==> src/rtl/reg_access_ctrl_if.sv <==
// Bus bundle between the access controller, its requesters/consumer and the 16x32 register file.
// The slave modport is the controller's view; master is the surrounding system's view.
interface reg_access_ctrl_if #(
    parameter int DATA_W = 32,
    parameter int ADDR_W = 4
);
    logic              wr_valid;
    logic              wr_ready;
    logic [ADDR_W-1:0] wr_addr;
    logic [DATA_W-1:0] wr_data;

    logic              rd_valid;
    logic              rd_ready;
    logic [ADDR_W-1:0] rd_addr;

    logic              rsp_valid;
    logic              rsp_ready;
    logic [DATA_W-1:0] rsp_data;
    logic [ADDR_W-1:0] rsp_addr;

    logic              rf_read_en;
    logic              rf_write_en;
    logic [ADDR_W-1:0] rf_addr;
    logic [DATA_W-1:0] rf_write_data;
    logic [DATA_W-1:0] rf_read_data;

    modport slave (
        input  wr_valid, wr_addr, wr_data,
        input  rd_valid, rd_addr,
        input  rsp_ready,
        input  rf_read_data,
        output wr_ready, rd_ready,
        output rsp_valid, rsp_data, rsp_addr,
        output rf_read_en, rf_write_en, rf_addr, rf_write_data
    );

    modport master (
        output wr_valid, wr_addr, wr_data,
        output rd_valid, rd_addr,
        output rsp_ready,
        output rf_read_data,
        input  wr_ready, rd_ready,
        input  rsp_valid, rsp_data, rsp_addr,
        input  rf_read_en, rf_write_en, rf_addr, rf_write_data
    );
endinterface

==> src/rtl/reg_access_ctrl.sv <==
// Round-robin merge of write and read-request channels onto the register file strobes,
// with a credit-guarded response FIFO covering the register file's 1-cycle read latency.
module reg_access_ctrl #(
    parameter int DATA_W    = 32,
    parameter int ADDR_W    = 4,
    parameter int RSP_DEPTH = 4
) (
    input logic               clk,
    input logic               rst,
    reg_access_ctrl_if.slave  bus
);
    localparam int PTR_W = $clog2(RSP_DEPTH);
    localparam int CNT_W = PTR_W + 1;
    localparam int OCC_W = CNT_W + 1;

    localparam logic GRANT_WR = 1'b0;
    localparam logic GRANT_RD = 1'b1;

    logic              rf_read_en_q,    rf_read_en_d;
    logic              rf_write_en_q,   rf_write_en_d;
    logic [ADDR_W-1:0] rf_addr_q,       rf_addr_d;
    logic [DATA_W-1:0] rf_write_data_q, rf_write_data_d;
    logic              s2_valid_q,      s2_valid_d;
    logic [ADDR_W-1:0] s2_addr_q,       s2_addr_d;
    logic              last_grant_q,    last_grant_d;

    logic [DATA_W-1:0] fifo_data_q [RSP_DEPTH];
    logic [DATA_W-1:0] fifo_data_d [RSP_DEPTH];
    logic [ADDR_W-1:0] fifo_addr_q [RSP_DEPTH];
    logic [ADDR_W-1:0] fifo_addr_d [RSP_DEPTH];
    logic [PTR_W-1:0]  wr_ptr_q, wr_ptr_d;
    logic [PTR_W-1:0]  rd_ptr_q, rd_ptr_d;
    logic [CNT_W-1:0]  count_q,  count_d;

    logic [1:0]        inflight;
    logic [OCC_W-1:0]  occupancy;
    logic              rd_ok;
    logic              wr_req;
    logic              rd_req;
    logic              grant_wr;
    logic              grant_rd;
    logic              rsp_valid;
    logic              push;
    logic              pop;

    // A read is only admitted if a FIFO slot is guaranteed for it once it leaves the pipeline.
    always_comb begin
        inflight  = {1'b0, rf_read_en_q} + {1'b0, s2_valid_q};
        occupancy = OCC_W'(count_q) + OCC_W'(inflight);
        rd_ok     = occupancy < OCC_W'(RSP_DEPTH);
        wr_req    = bus.wr_valid && !rst;
        rd_req    = bus.rd_valid && rd_ok && !rst;
    end

    always_comb begin
        grant_wr     = 1'b0;
        grant_rd     = 1'b0;
        last_grant_d = last_grant_q;
        if (wr_req && rd_req) begin
            if (last_grant_q == GRANT_WR) begin
                grant_rd     = 1'b1;
                last_grant_d = GRANT_RD;
            end else begin
                grant_wr     = 1'b1;
                last_grant_d = GRANT_WR;
            end
        end else if (wr_req) begin
            grant_wr = 1'b1;
        end else if (rd_req) begin
            grant_rd = 1'b1;
        end
    end

    always_comb begin
        rf_write_en_d   = grant_wr;
        rf_read_en_d    = grant_rd;
        rf_addr_d       = rf_addr_q;
        rf_write_data_d = rf_write_data_q;
        if (grant_wr) begin
            rf_addr_d       = bus.wr_addr;
            rf_write_data_d = bus.wr_data;
        end else if (grant_rd) begin
            rf_addr_d       = bus.rd_addr;
        end
        s2_valid_d = rf_read_en_q;
        s2_addr_d  = rf_addr_q;
    end

    // The S2 stage is the cycle in which rf_read_data holds the word addressed in S1.
    always_comb begin
        rsp_valid   = (count_q != '0) && !rst;
        push        = s2_valid_q;
        pop         = rsp_valid && bus.rsp_ready;
        fifo_data_d = fifo_data_q;
        fifo_addr_d = fifo_addr_q;
        wr_ptr_d    = wr_ptr_q;
        rd_ptr_d    = rd_ptr_q;
        count_d     = count_q;
        if (push) begin
            fifo_data_d[wr_ptr_q] = bus.rf_read_data;
            fifo_addr_d[wr_ptr_q] = s2_addr_q;
            wr_ptr_d              = wr_ptr_q + PTR_W'(1);
        end
        if (pop) begin
            rd_ptr_d = rd_ptr_q + PTR_W'(1);
        end
        case ({push, pop})
            2'b10:   count_d = count_q + CNT_W'(1);
            2'b01:   count_d = count_q - CNT_W'(1);
            default: count_d = count_q;
        endcase
    end

    always_ff @(posedge clk) begin
        if (rst) begin
            rf_read_en_q    <= 1'b0;
            rf_write_en_q   <= 1'b0;
            rf_addr_q       <= '0;
            rf_write_data_q <= '0;
            s2_valid_q      <= 1'b0;
            s2_addr_q       <= '0;
            last_grant_q    <= GRANT_WR;
            wr_ptr_q        <= '0;
            rd_ptr_q        <= '0;
            count_q         <= '0;
            for (int i = 0; i < RSP_DEPTH; i++) begin
                fifo_data_q[i] <= '0;
                fifo_addr_q[i] <= '0;
            end
        end else begin
            rf_read_en_q    <= rf_read_en_d;
            rf_write_en_q   <= rf_write_en_d;
            rf_addr_q       <= rf_addr_d;
            rf_write_data_q <= rf_write_data_d;
            s2_valid_q      <= s2_valid_d;
            s2_addr_q       <= s2_addr_d;
            last_grant_q    <= last_grant_d;
            wr_ptr_q        <= wr_ptr_d;
            rd_ptr_q        <= rd_ptr_d;
            count_q         <= count_d;
            fifo_data_q     <= fifo_data_d;
            fifo_addr_q     <= fifo_addr_d;
        end
    end

    assign bus.wr_ready      = grant_wr;
    assign bus.rd_ready      = grant_rd;
    assign bus.rsp_valid     = rsp_valid;
    assign bus.rsp_data      = fifo_data_q[rd_ptr_q];
    assign bus.rsp_addr      = fifo_addr_q[rd_ptr_q];
    assign bus.rf_read_en    = rf_read_en_q;
    assign bus.rf_write_en   = rf_write_en_q;
    assign bus.rf_addr       = rf_addr_q;
    assign bus.rf_write_data = rf_write_data_q;
endmodule
==> src/flat_wrapper.sv <==
// flat-port wrapper written by rule: the top's interface ports become plain ports
module reg_access_ctrl_flat 
#(
    parameter int DATA_W    = 32,
    parameter int ADDR_W    = 4,
    parameter int RSP_DEPTH = 4
)
  (clk, rst, bus_wr_valid, bus_wr_addr, bus_wr_data, bus_rd_valid, bus_rd_addr, bus_rsp_ready, bus_rf_read_data, bus_wr_ready, bus_rd_ready, bus_rsp_valid, bus_rsp_data, bus_rsp_addr, bus_rf_read_en, bus_rf_write_en, bus_rf_addr, bus_rf_write_data);
  reg_access_ctrl_if #(.DATA_W(DATA_W), .ADDR_W(ADDR_W)) bus_i ();
  input logic clk;
  input logic rst;
  input wire logic [$bits(bus_i.wr_valid)-1:0] bus_wr_valid;
  input wire logic [$bits(bus_i.wr_addr)-1:0] bus_wr_addr;
  input wire logic [$bits(bus_i.wr_data)-1:0] bus_wr_data;
  input wire logic [$bits(bus_i.rd_valid)-1:0] bus_rd_valid;
  input wire logic [$bits(bus_i.rd_addr)-1:0] bus_rd_addr;
  input wire logic [$bits(bus_i.rsp_ready)-1:0] bus_rsp_ready;
  input wire logic [$bits(bus_i.rf_read_data)-1:0] bus_rf_read_data;
  output wire logic [$bits(bus_i.wr_ready)-1:0] bus_wr_ready;
  output wire logic [$bits(bus_i.rd_ready)-1:0] bus_rd_ready;
  output wire logic [$bits(bus_i.rsp_valid)-1:0] bus_rsp_valid;
  output wire logic [$bits(bus_i.rsp_data)-1:0] bus_rsp_data;
  output wire logic [$bits(bus_i.rsp_addr)-1:0] bus_rsp_addr;
  output wire logic [$bits(bus_i.rf_read_en)-1:0] bus_rf_read_en;
  output wire logic [$bits(bus_i.rf_write_en)-1:0] bus_rf_write_en;
  output wire logic [$bits(bus_i.rf_addr)-1:0] bus_rf_addr;
  output wire logic [$bits(bus_i.rf_write_data)-1:0] bus_rf_write_data;
  assign bus_i.wr_valid = bus_wr_valid;
  assign bus_i.wr_addr = bus_wr_addr;
  assign bus_i.wr_data = bus_wr_data;
  assign bus_i.rd_valid = bus_rd_valid;
  assign bus_i.rd_addr = bus_rd_addr;
  assign bus_i.rsp_ready = bus_rsp_ready;
  assign bus_i.rf_read_data = bus_rf_read_data;
  assign bus_wr_ready = bus_i.wr_ready;
  assign bus_rd_ready = bus_i.rd_ready;
  assign bus_rsp_valid = bus_i.rsp_valid;
  assign bus_rsp_data = bus_i.rsp_data;
  assign bus_rsp_addr = bus_i.rsp_addr;
  assign bus_rf_read_en = bus_i.rf_read_en;
  assign bus_rf_write_en = bus_i.rf_write_en;
  assign bus_rf_addr = bus_i.rf_addr;
  assign bus_rf_write_data = bus_i.rf_write_data;
  reg_access_ctrl #(.DATA_W(DATA_W), .ADDR_W(ADDR_W), .RSP_DEPTH(RSP_DEPTH)) u_core (.clk(clk), .rst(rst), .bus(bus_i));
endmodule
==> config.mk <==
export PLATFORM = ihp-sg13g2
export DESIGN_NAME = reg_access_ctrl_flat
export DESIGN_NICKNAME = d
export VERILOG_FILES = /design/src/rtl/reg_access_ctrl_if.sv /design/src/rtl/reg_access_ctrl.sv /design/src/flat_wrapper.sv
export SDC_FILE = /design/constraint.sdc
export NUM_CORES = 1
export LEC_CHECK = 0
export BUFFER_PORTS_ARGS = -buffer_cell sg13g2_buf_2
export CAP_MARGIN = 15
export CELL_PAD_IN_SITES_DETAIL_PLACEMENT = 0
export CELL_PAD_IN_SITES_GLOBAL_PLACEMENT = 2
export CORE_ASPECT_RATIO = 1.1
export CORE_UTILIZATION = 39
export DETAILED_ROUTE_END_ITERATION = 8
export HOLD_SLACK_MARGIN = 0.1
export PLACE_DENSITY = 0.87
export RECOVER_POWER = 100
export SYNTH_ARGS = -nofsm -noshare
export SYNTH_HDL_FRONTEND = slang
export SYNTH_SLANG_ARGS = --single-unit
==> constraint.sdc <==
create_clock -name clk -period 1.6 [get_ports clk]
set_clock_uncertainty 0.05 [all_clocks]
set_input_delay 0.16 -clock clk [delete_from_list [all_inputs] [get_ports clk]]
set_output_delay 0.16 -clock clk [all_outputs]
set_load 0.05 [all_outputs]
==> metrics.csv, run 1 <==
metric,value,unit
p_sw_share,16.40,%
ir_drop,13.46,mV
routed_via_density,5.303,
first_iter_violations,294,
io_buffers,153,
hold_class,reg2reg,
max-clock-path-buffers,3,
grt_usage,8.112,%
place_inst,1292,
timing.setup.tns,0,ns
p_comb_share,6.7,%
numCtsBuffers,49,
reg2reg_slack,0.06,ns
p_clk_share,37.0,%
antennaDiodeCount,0,
rows,56,
critPathArrivalTime,1.33,ns
finalInstanceArea,22250,um2
syn_avg_cell_area,18.09,um2
fillers,2309,
slowest_stage,dfrbpq_2,
nNetsFinal,1500,
maxSlewHeadroom,85.23,%
drtAntennaViolNets,0,
root_buffer,buf_8,
required,1.39,ns
powerDensity,540.2,nW/um2
fmax,649.6,MHz
grt_start_max_net_pins,17,
start_util,39.98,%
synth_ff_type,dfrbpq_1,
grt_setup_unrepaired,yes,
antenna_found_initial,0,
clock_latency,0.37,ns
grt_pass1_wl,54880,um
ff_latch_area,9556,um2
htreeDepth,5,
status,finished with violations,
dieArea,58160,um2
areaGrowthSynthToFinish,34.28,%
period_needed,1.539,ns
violations,max-fanout violations,
tightest_slew,0.3703,ns
p_seq_share,56.4,%
finalMaxSlewViolations,0,
io_pins,154,
num_vias,7552,
crit_family,buffers and inverters,
chipWidth,231.5,um
yosys.cell_types.count,27,
dr.pass1.iters,4,
syn-cell-area,16570,um2
globalplace.congestion,0.5598,
crit_type,reg2out,
seq_area_frac_synth,57.64,%
cellLeakagePower,1.323,uW
layout-drive-gt1-share,12.85,%
hold_ws,0.2447,ns
slowest_delay,0.21,ns
multi_input_area,6283,um2
wl_per_cell,24.76,um
crit_path_start_kind,flip-flop,
overflow,0,
cts.sinks,195,
syn_inst,916,
critPathMaxFanout,7,
yosysWarnings,1,
die_h,251.2,um
setup_violations,0,
crit_chain,or2_1 > a221oi_1 > buf_1 > buf_1 > and2_1 > buf_4,
drv_fanout,1,
drt-total-wl,35250,um
core,41460,um2
synth-seq-cells,195,
cp.buffers_inverters,3,
p_switching,1972,uW
postLayoutCoreUtil,53.68,%
place_hpwl,26140,um
grt_pass1_vias,8112,
internal-power,10050,uW
cts_tree,done,
stdcell_count,1424,
worst_setup_path_end_kind,output pin,
hold_violations,0,
finalCritPeriodShare,96.21,%
worst_path_most_repeated_cell,buf_1,
tap-cell-count,0,
placed_area,19510,um2
drcViolationCount,0,
path_clk_slew,0.03,ns
cap_viol_max_count,0,
==> placed cells by master (no fill, tap or decap), types with 3 or more instances in the layout <==
master           n
buf_4            7
nand2b_1        41
dlygate4sd3_1   78
mux4_1          36
nor2b_1          3
xnor2_1          3
and2_1           5
tiehi          195
a221oi_1         6
buf_16          16
buf_8           33
inv_1           10
nand2_1        326
dfrbpq_1       193
buf_1          132
a21oi_1        155
buf_2          122
nor2_1          13
o21ai_1         33
==> layout make-up <==
| cell class | instances | area share [%] |
|---|---|---|
| tie | 195 | 6.360 |
| clock inverter | 3 | 0.07338 |
| multi-input combinational | 636 | 28.23 |
| inverter | 7 | 0.1712 |
| timing repair buffer | 339 | 15.46 |
| sequential | 195 | 42.94 |
| clock buffer | 49 | 6.759 |
==> cell usage after synthesis, types with 3 or more instances <==
cell type	n	area share (%)
a21oi_1	155	8.5
nand2b_1	41	2.2
dfrbpq_1	195	58
buf_1	58	2.5
nor2_1	14	0.61
a221oi_1	6	0.53
xnor2_1	3	0.26
inv_1	7	0.23
nand2_1	326	14
buf_4	4	0.35
nor2b_1	3	0.16
o21ai_1	33	1.8
buf_2	11	0.60
mux4_1	36	8.3
and2_1	5	0.27
buf_8	3	0.43
==> logic make-up (layout without fill, tap and decap cells) <==
group	count (synthesis)	count (layout)	share of synthesized area (%)
simple gates	400	400	18.27
compound gates	195	195	10.90
flops	195	195	57.64
buf+inv	84	398	4.423
mux	36	36	8.277
xor+xnor	5	5	0.4379
other cells	1	195	0.04379
==> power by group through the flow <==
stage	logic, uW	registers, uW	clock network [uW]
floorplan	362	6920	0
global placement	689	6830	0
detailed placement	688	6840	0
CTS	809	6780	4520
global route	868	6780	4730
finish	800	6780	4450
==> path summary, 6_finish.rpt <==
check / endpoint / startpoint / depth (start not counted)
hold reg to reg: u_core.push / u_core.bus.rf_read_en / 1
setup reg to reg: u_core.bus.rf_write_data[18] / u_core.count_q[0] / 8
hold / removal: u_core.push / u_core.bus.rf_read_en / 1
setup / recovery: bus_rd_ready / u_core.count_q[0] / 6
==> timing repair <==
action,CTS,global route
hold endpoints to repair,169,0
hold buffers,78,0
pin swaps,1,1
setup buffers,1,1
gates resized for setup,3,11
setup endpoints to repair,19,37
==> worst register-to-register path, stage delays in order, from the launching register on <==
cell	delay, ns
dfrbpq_2	0.21
or2_1	0.11
a221oi_1	0.13
buf_1	0.13
a21oi_2	0.08
buf_4	0.11
buf_2	0.12
o21ai_1	0.11
dlygate4sd3_1	0.38
==> per-stage QoR <==
stage	total power [uW]	worst slack [ns]
2_1_floorplan	7286	0.3244
3_3_place_gp	7523	0.1260
3_5_place_dp	7524	0.1061
4_1_cts	12110	-0.02565
5_1_grt	12380	-0.03663
6_report	12020	0.06061
==> layer usage <==
| layer | wire length, um | track usage, % | up-vias |
|---|---|---|---|
| Metal3 | 16370 | 13.50 | 61 |
| Metal1 | - | - | 4070 |
| Metal5 | 17 | 0 | - |
| Metal2 | 18590 | 19.62 | 3415 |
| Metal4 | 269 | 0 | 6 |
==> sequential cells by signal, indices dropped and copies added (netlist names) <==
signal	cells
u_core.bus.rf_addr	4
u_core.bus.rf_read_en	1
u_core.bus.rf_write_data	32
u_core.bus.rf_write_en	1
u_core.count_q	3
u_core.fifo_addr_q	16
u_core.fifo_data_q	128
u_core.last_grant_q	1
u_core.push	1
u_core.rd_ptr_q	2
u_core.s2_addr_q	4
u_core.wr_ptr_q	2
No activity file was read; power rests on OpenSTA's default activity.
==> inputs of run 2 (changes only) <==
--- a/config.mk
+++ b/config.mk
@@ -7,13 +7,13 @@
 export LEC_CHECK = 0
 export BUFFER_PORTS_ARGS = -buffer_cell sg13g2_buf_2
 export CAP_MARGIN = 15
-export CELL_PAD_IN_SITES_DETAIL_PLACEMENT = 0
-export CELL_PAD_IN_SITES_GLOBAL_PLACEMENT = 2
+export CELL_PAD_IN_SITES_DETAIL_PLACEMENT = 1
+export CELL_PAD_IN_SITES_GLOBAL_PLACEMENT = 1
 export CORE_ASPECT_RATIO = 1.1
-export CORE_UTILIZATION = 39
+export CORE_UTILIZATION = 45
 export DETAILED_ROUTE_END_ITERATION = 8
 export HOLD_SLACK_MARGIN = 0.1
-export PLACE_DENSITY = 0.87
+export PLACE_DENSITY = 0.85
 export RECOVER_POWER = 100
 export SYNTH_ARGS = -nofsm -noshare
 export SYNTH_HDL_FRONTEND = slang
==> run 2 against run 1 <==
  * The flow still finishes with violations (max-fanout violations)
  * Final cell count is 0.49% higher
  * Final area is 0.77% higher
  * Routed wire length is 27% higher
  * Clock power is 2% higher
  * Core utilization is 8.9 points higher
  * Sequential power hardly changed
  * Via count is 8.8% higher
  * Critical path depth is 2 lower
  * Critical endpoint is now bus_rsp_data[19]
  * Largest cell class unchanged
==> metrics.csv, run 2 (synthesis results as in run 1) <==
metric,value,unit,change
core,35850,um2,was 41460 um2
wl_per_cell,31.21,um,was 24.76 um
routed_via_density,5.741,,was 5.303
die_h,236.3,um,was 251.2 um
finalCritPeriodShare,95.88,%,was 96.21%
hold_violations,0,,unchanged
cap_viol_max_count,0,,unchanged
placed_area,19620,um2,was 19510 um2
grt_setup_unrepaired,yes,,unchanged
nNetsFinal,1507,,was 1500
io_buffers,153,,unchanged
regMostFlops,u_core.fifo_data_q,,unchanged
ir_drop,14.71,mV,was 13.46 mV
final_cell_mix,"nand2_1, tiehi, dfrbpq_1",,unchanged
postLayoutCoreUtil,62.55,%,was 53.68%
cellLeakagePower,0.8234,uW,was 1.323 uW
maxSlewHeadroom,85.00,%,was 85.23%
worst_setup_path_end_kind,output pin,,unchanged
root_buffer,buf_8,,unchanged
period_needed,1.534,ns,was 1.539 ns
clock_latency,0.38,ns,was 0.37 ns
chipWidth,218.0,um,was 231.5 um
grt_pass1_wl,68000,um,was 54880 um
finalInstanceArea,22430,um2,was 22250 um2
drtAntennaViolNets,0,,unchanged
htreeDepth,5,,unchanged
drt-total-wl,44670,um,was 35250 um
powerDensity,543.7,nW/um2,was 540.2 nW/um2
path_clk_slew,0.03,ns,about the same
areaGrowthSynthToFinish,35.32,%,was 34.28%
antenna_found_initial,0,,unchanged
fmax,651.9,MHz,was 649.6 MHz
dieArea,51500,um2,was 58160 um2
fillers,2304,,was 2309
p_total,12190,uW,was 12020 uW
overflow,0,,unchanged
start_util,46.22,%,was 39.98%
tightest_slew,0.3760,ns,was 0.3703 ns
grt_usage,11.62,%,was 8.112%
rows,52,,was 56
grt_start_max_net_pins,17,,unchanged
timing.setup.tns,0,ns,unchanged
grt_pass1_vias,8811,,was 8112
layout_commonest_cell,nand2_1,,unchanged
io_pins,154,,unchanged
place_hpwl,28000,um,was 26140 um
cts_tree,done,,unchanged
drcViolationCount,0,,unchanged
globalplace.congestion,0.5831,,was 0.5598
required,1.39,ns,about the same
max-clock-path-buffers,3,,unchanged
crit_type,reg2out,,unchanged
first_iter_violations,482,,was 294
antennaDiodeCount,0,,unchanged
status,finished with violations,,unchanged
drv_fanout,1,,unchanged
dr.pass1.iters,4,,unchanged
numCtsBuffers,49,,unchanged
largest_reg_flops,128,,unchanged
finalWorstSetupSlack,0.06591,ns,was 0.06061 ns
critPathArrivalTime,1.32,ns,was 1.33 ns
setup_violations,0,,unchanged
pre_cts_ws,0.2147,ns,was 0.1061 ns
num_vias,8215,,was 7552
crit_path_start_kind,flip-flop,,unchanged
violations,max-fanout violations,,unchanged
critPathMaxFanout,7,,unchanged
hold_class,reg2reg,,unchanged
layout-drive-gt1-share,13.98,%,was 12.85%
cts.sinks,195,,unchanged
finalMaxSlewViolations,0,,unchanged
tap-cell-count,0,,unchanged
## run 2: cell types whose count changed in the layout (fill, tap and decap cells not counted), sizes merged
| cell | before | now |
|---|---|---|
| buf | 310 | 318 |
| dlygate4sd3 | 78 | 77 |
## run 2: where the power goes
part,internal [uW],switching (uW),total (uW)
Clock,2980,1580,4560
Sequential,6740,48.4,6780
Combinational,347,504,851
## run 2: cell type report
class | instances | area, um2 | area share (%)
Clock inverter | 3 | 16.33 | 0.07282
Tie cell | 195 | 1415 | 6.311
Sequential cell | 195 | 9558 | 42.62
Multi-Input combinational cell | 636 | 6281 | 28.01
Inverter | 7 | 38.10 | 0.1699
Clock buffer | 49 | 1504 | 6.707
Timing Repair Buffer | 346 | 3612 | 16.11
## run 2: routing by layer
metal	vias to the layer above	routed length [um]	share of wire, %	GRT usage, %
Metal3	190	17830	40	16.00
Metal2	3941	25430	57	32.06
Metal4	2	1392	3.1	0.4437
Metal1	4082	-	-	-
Metal5	-	5	0.011	0
## run 2: what timing repair did
action,CTS,global route
gates resized for setup,7,9
endpoints found under the setup margin,22,13
endpoints found under the hold margin,172,0
pin swaps,1,1
setup buffers,1,2
hold buffers,77,0
## run 2: path summary, 6_finish.rpt
| path | startpoint | to | slack, ns | cells past startpoint |
|---|---|---|---|---|
| hold reg to reg | u_core.bus.rf_addr[0] | u_core.s2_addr_q[0] | 0.24 | 2 |
| setup / recovery | u_core.rd_ptr_q[0] | bus_rsp_data[19] | 0.07 | 4 |
| hold / removal | u_core.bus.rf_addr[0] | u_core.s2_addr_q[0] | 0.24 | 2 |
| setup reg to reg | u_core.push | u_core.fifo_data_q[75] | 0.12 | 7 |
## run 2: critical path: stages, from the launching register on
cell and delay [ns]:
dfrbpq_2 0.25, buf_8 0.13, buf_2 0.14, mux4_1 0.27
buf_2 0.15
## run 2: per-stage QoR
| stage | std cells | hold WS [ns] |
|---|---|---|
| floorplan | 1110 | 0.2056 |
| global placement | 1299 | 0.2318 |
| detailed placement | 1299 | 0.2376 |
| CTS | 1429 | 0.2462 |
| global route | 1431 | 0.2637 |
| finish | 1431 | 0.2374 |
==> inputs of run 3 (changes only) <==
--- a/config.mk
+++ b/config.mk
@@ -5,15 +5,14 @@
 export SDC_FILE = /design/constraint.sdc
 export NUM_CORES = 1
 export LEC_CHECK = 0
+export ABC_AREA = 1
 export BUFFER_PORTS_ARGS = -buffer_cell sg13g2_buf_2
 export CAP_MARGIN = 15
-export CELL_PAD_IN_SITES_DETAIL_PLACEMENT = 1
-export CELL_PAD_IN_SITES_GLOBAL_PLACEMENT = 1
 export CORE_ASPECT_RATIO = 1.1
 export CORE_UTILIZATION = 45
 export DETAILED_ROUTE_END_ITERATION = 8
 export HOLD_SLACK_MARGIN = 0.1
-export PLACE_DENSITY = 0.85
+export PLACE_DENSITY = 0.71
 export RECOVER_POWER = 100
 export SYNTH_ARGS = -nofsm -noshare
 export SYNTH_HDL_FRONTEND = slang
==> run 3 against run 2 <==
  * Fmax up 1.3%
  * The run still ends with max-fanout violations unresolved
  * Critical endpoint is now u_core.bus.rf_addr[0]
  * Combinational power up 61%
  * Largest cell class unchanged
  * Global-route usage fell by 2.5 points
  * Synthesized cell count up 15%
==> metrics.csv, run 3 <==
metric,value,unit,change
finalWorstSetupSlack,0.08529,ns,was 0.06591 ns
clock_latency,0.37,ns,was 0.38 ns
cts.sinks,195,,unchanged
start_util,45.53,%,was 46.22%
r2r_end,u_core.bus.rf_addr[0],,was u_core.fifo_data_q[75]
max-clock-path-buffers,3,,unchanged
dieArea,51790,um2,was 51500 um2
routed_via_density,5.349,,was 5.741
tap-cell-count,0,,unchanged
fmax,660.2,MHz,was 651.9 MHz
tightest_slew,0.3930,ns,was 0.3760 ns
postLayoutCoreUtil,62.06,%,was 62.55%
syn_inst,1055,,was 916
wl_metal4,1294,um,was 1392 um
path_clk_slew,0.03,ns,about the same
required,1.80,ns,was 1.39 ns
io_buffers,153,,unchanged
r2r-start,u_core.push,,unchanged
wl_metal3,15710,um,was 17830 um
yosysTopAreaCellShare,57.27,%,was 57.64%
regMostFlops,u_core.fifo_data_q,,unchanged
holdPathEnd,u_core.bus.rf_read_en,,was u_core.s2_addr_q[0]
io_pins,154,,unchanged
cellLeakagePower,1.020,uW,was 0.8234 uW
htreeDepth,5,,unchanged
seq_area_frac_synth,57.27,%,was 57.64%
setup_violations,0,,unchanged
root_buffer,buf_8,,unchanged
place_inst,1455,,was 1299
nNetsFinal,1667,,was 1507
grt_start_max_net_pins,17,,unchanged
hold_class,in2reg,,was reg2reg
pre_cts_ws,0.2206,ns,was 0.2147 ns
rows,53,,was 52
yosys-top-cells-area,"dfrbpq_1, a21oi_1, o21ai_1",,"was dfrbpq_1, nand2_1, a21oi_1"
syn_avg_cell_area,15.81,um2,was 18.09 um2
reg2reg_depth,11,,was 7
drtAntennaViolNets,0,,unchanged
grt_pass1_wl,55670,um,was 68000 um
yosys.cell_types.count,24,,was 27
hold_violations,0,,unchanged
wl_per_cell,22.04,um,was 31.21 um
areaGrowthSynthToFinish,36.31,%,was 35.32%
numCtsBuffers,49,,unchanged
antennaDiodeCount,0,,unchanged
core,36640,um2,was 35850 um2
largest_reg_flops,128,,unchanged
ir_drop,19.89,mV,was 14.71 mV
maxSlewHeadroom,84.32,%,was 85.00%
violations,max-fanout violations,,unchanged
grt_usage,9.146,%,was 11.62%
stdcell_count,1591,,was 1431
num_vias,8511,,was 8215
grt_pass1_vias,8723,,was 8811
synth_ff_type,dfrbpq_1,,unchanged
antenna_found_initial,0,,unchanged
status,finished with violations,,unchanged
synth_area_leader_cell,dfrbpq_1,,unchanged
cp-startpoint,u_core.push,,was u_core.rd_ptr_q[0]
final_cell_mix,"a21oi_1, tiehi, dfrbpq_1",,"was nand2_1, tiehi, dfrbpq_1"
cts_tree,done,,unchanged
synth-seq-cells,195,,unchanged
worstHoldStart,bus_rd_valid,,was u_core.bus.rf_addr[0]
layout-drive-gt1-share,13.64,%,was 13.98%
timing.setup.tns,0,ns,unchanged
globalplace.congestion,0.5715,,was 0.5831
dr.pass1.iters,5,,was 4
layout_commonest_cell,a21oi_1,,was nand2_1
drv_fanout,1,,unchanged
place_hpwl,25640,um,was 28000 um
powerDensity,560.9,nW/um2,was 543.7 nW/um2
overflow,0,,unchanged
critPathMaxFanout,7,,unchanged
crit_path_start_kind,flip-flop,,unchanged
drcViolationCount,0,,unchanged
first_iter_violations,476,,was 482
yosys-top-cells-count,"a21oi_1, dfrbpq_1, o21ai_1",,"was nand2_1, dfrbpq_1, a21oi_1"
period_needed,1.515,ns,was 1.534 ns
synthMostInstantiatedCell,a21oi_1,,was nand2_1
finalCritPeriodShare,94.67,%,was 95.88%
chipWidth,218.6,um,was 218.0 um
wl_metal2,18060,um,was 25430 um
drt-total-wl,35070,um,was 44670 um
yosysWarnings,1,,unchanged
worst_setup_path_end_kind,flip-flop,,was output pin
crit_type,reg2reg,,was reg2out
critPathArrivalTime,1.72,ns,was 1.32 ns
fillers,1892,,was 2304
syn-cell-area,16680,um2,was 16570 um2
finalMaxSlewViolations,0,,unchanged
hold_depth,6,,was 2
die_h,236.9,um,was 236.3 um
cap_viol_max_count,0,,unchanged
reg2reg_slack,0.09,ns,was 0.12 ns
run 3: worst max path at each step:
| stage | slack [ns] | endpoint | cells after the start |
|---|---|---|---|
| floorplan | 0.28 | bus_wr_ready | 10 |
| global placement | 0.26 | u_core.fifo_data_q[24] | 6 |
| detailed placement | 0.22 | u_core.fifo_data_q[0] | 6 |
| CTS | -0.002 | bus_rsp_data[31] | 6 |
| global route | -0.02 | u_core.bus.rf_addr[0] | 11 |
| finish | 0.09 | u_core.bus.rf_addr[0] | 11 |
run 3: kinds of logic after synthesis:
logic type	Yosys count	share of synthesized area [%]
flops	195	57.27
xor+xnor	1	0.08702
compound gates	440	24.31
simple gates	170	8.169
buf+inv	248	10.12
other cells	1	0.04351
run 3: repair_timing:
action | CTS | global route
hold buffers | 77 | 0
endpoints found under the hold margin | 174 | 0
setup endpoints to repair | 27 | 37
setup buffers | 0 | 7
pin swaps | 0 | 4
resized for setup | 16 | 37
run 3: critical path: stages, from the launching register on:
cell	delay, ns
dfrbpq_2	0.21
inv_1	0.06
nand2_1	0.07
nand2_2	0.05
nand3_1	0.12
nand2_2	0.12
buf_1	0.10
buf_1	0.07
nand2_1	0.05
nor2b_1	0.07
dlygate4sd3_1	0.38
nor2b_1	0.05
run 3: area by class of cell:
type / count / area (um2) / share of cell area (%)
flip-flops and latches: 195 / 9560 / 42.04
repair buffers: 377 / 3915 / 17.22
tie cells: 195 / 1415 / 6.224
multi-input cells: 611 / 5438 / 23.91
inverters: 161 / 889.1 / 3.910
clock inverters: 3 / 16.33 / 0.07182
clock buffers: 49 / 1504 / 6.615
run 3: routing by layer:
metal	vias up	share of wire [%]	global-route usage, %
Metal1	4546	-	-
Metal2	3745	52	22.84
Metal3	220	45	14.43
Metal4	0	3.7	0.3030
Metal5	-	0	0
run 3: per-stage QoR:
| stage | hold WS [ns] | instance area (um2) | total power (uW) |
|---|---|---|---|
| 3_5_place_dp | 0.2264 | 19790 | 8180 |
| 5_1_grt | 0.1997 | 22740 | 13200 |
| 3_3_place_gp | 0.2251 | 19790 | 8162 |
| 6_report | 0.1830 | 22740 | 12750 |
| 4_1_cts | 0.1335 | 22600 | 12780 |
| 2_1_floorplan | 0.2161 | 18090 | 7780 |
run 3: report_power, final:
part           switching, uW  internal, uW
registers               82.6          6850
clock network           1480          2970
logic                    881           487
total                   2440         10300
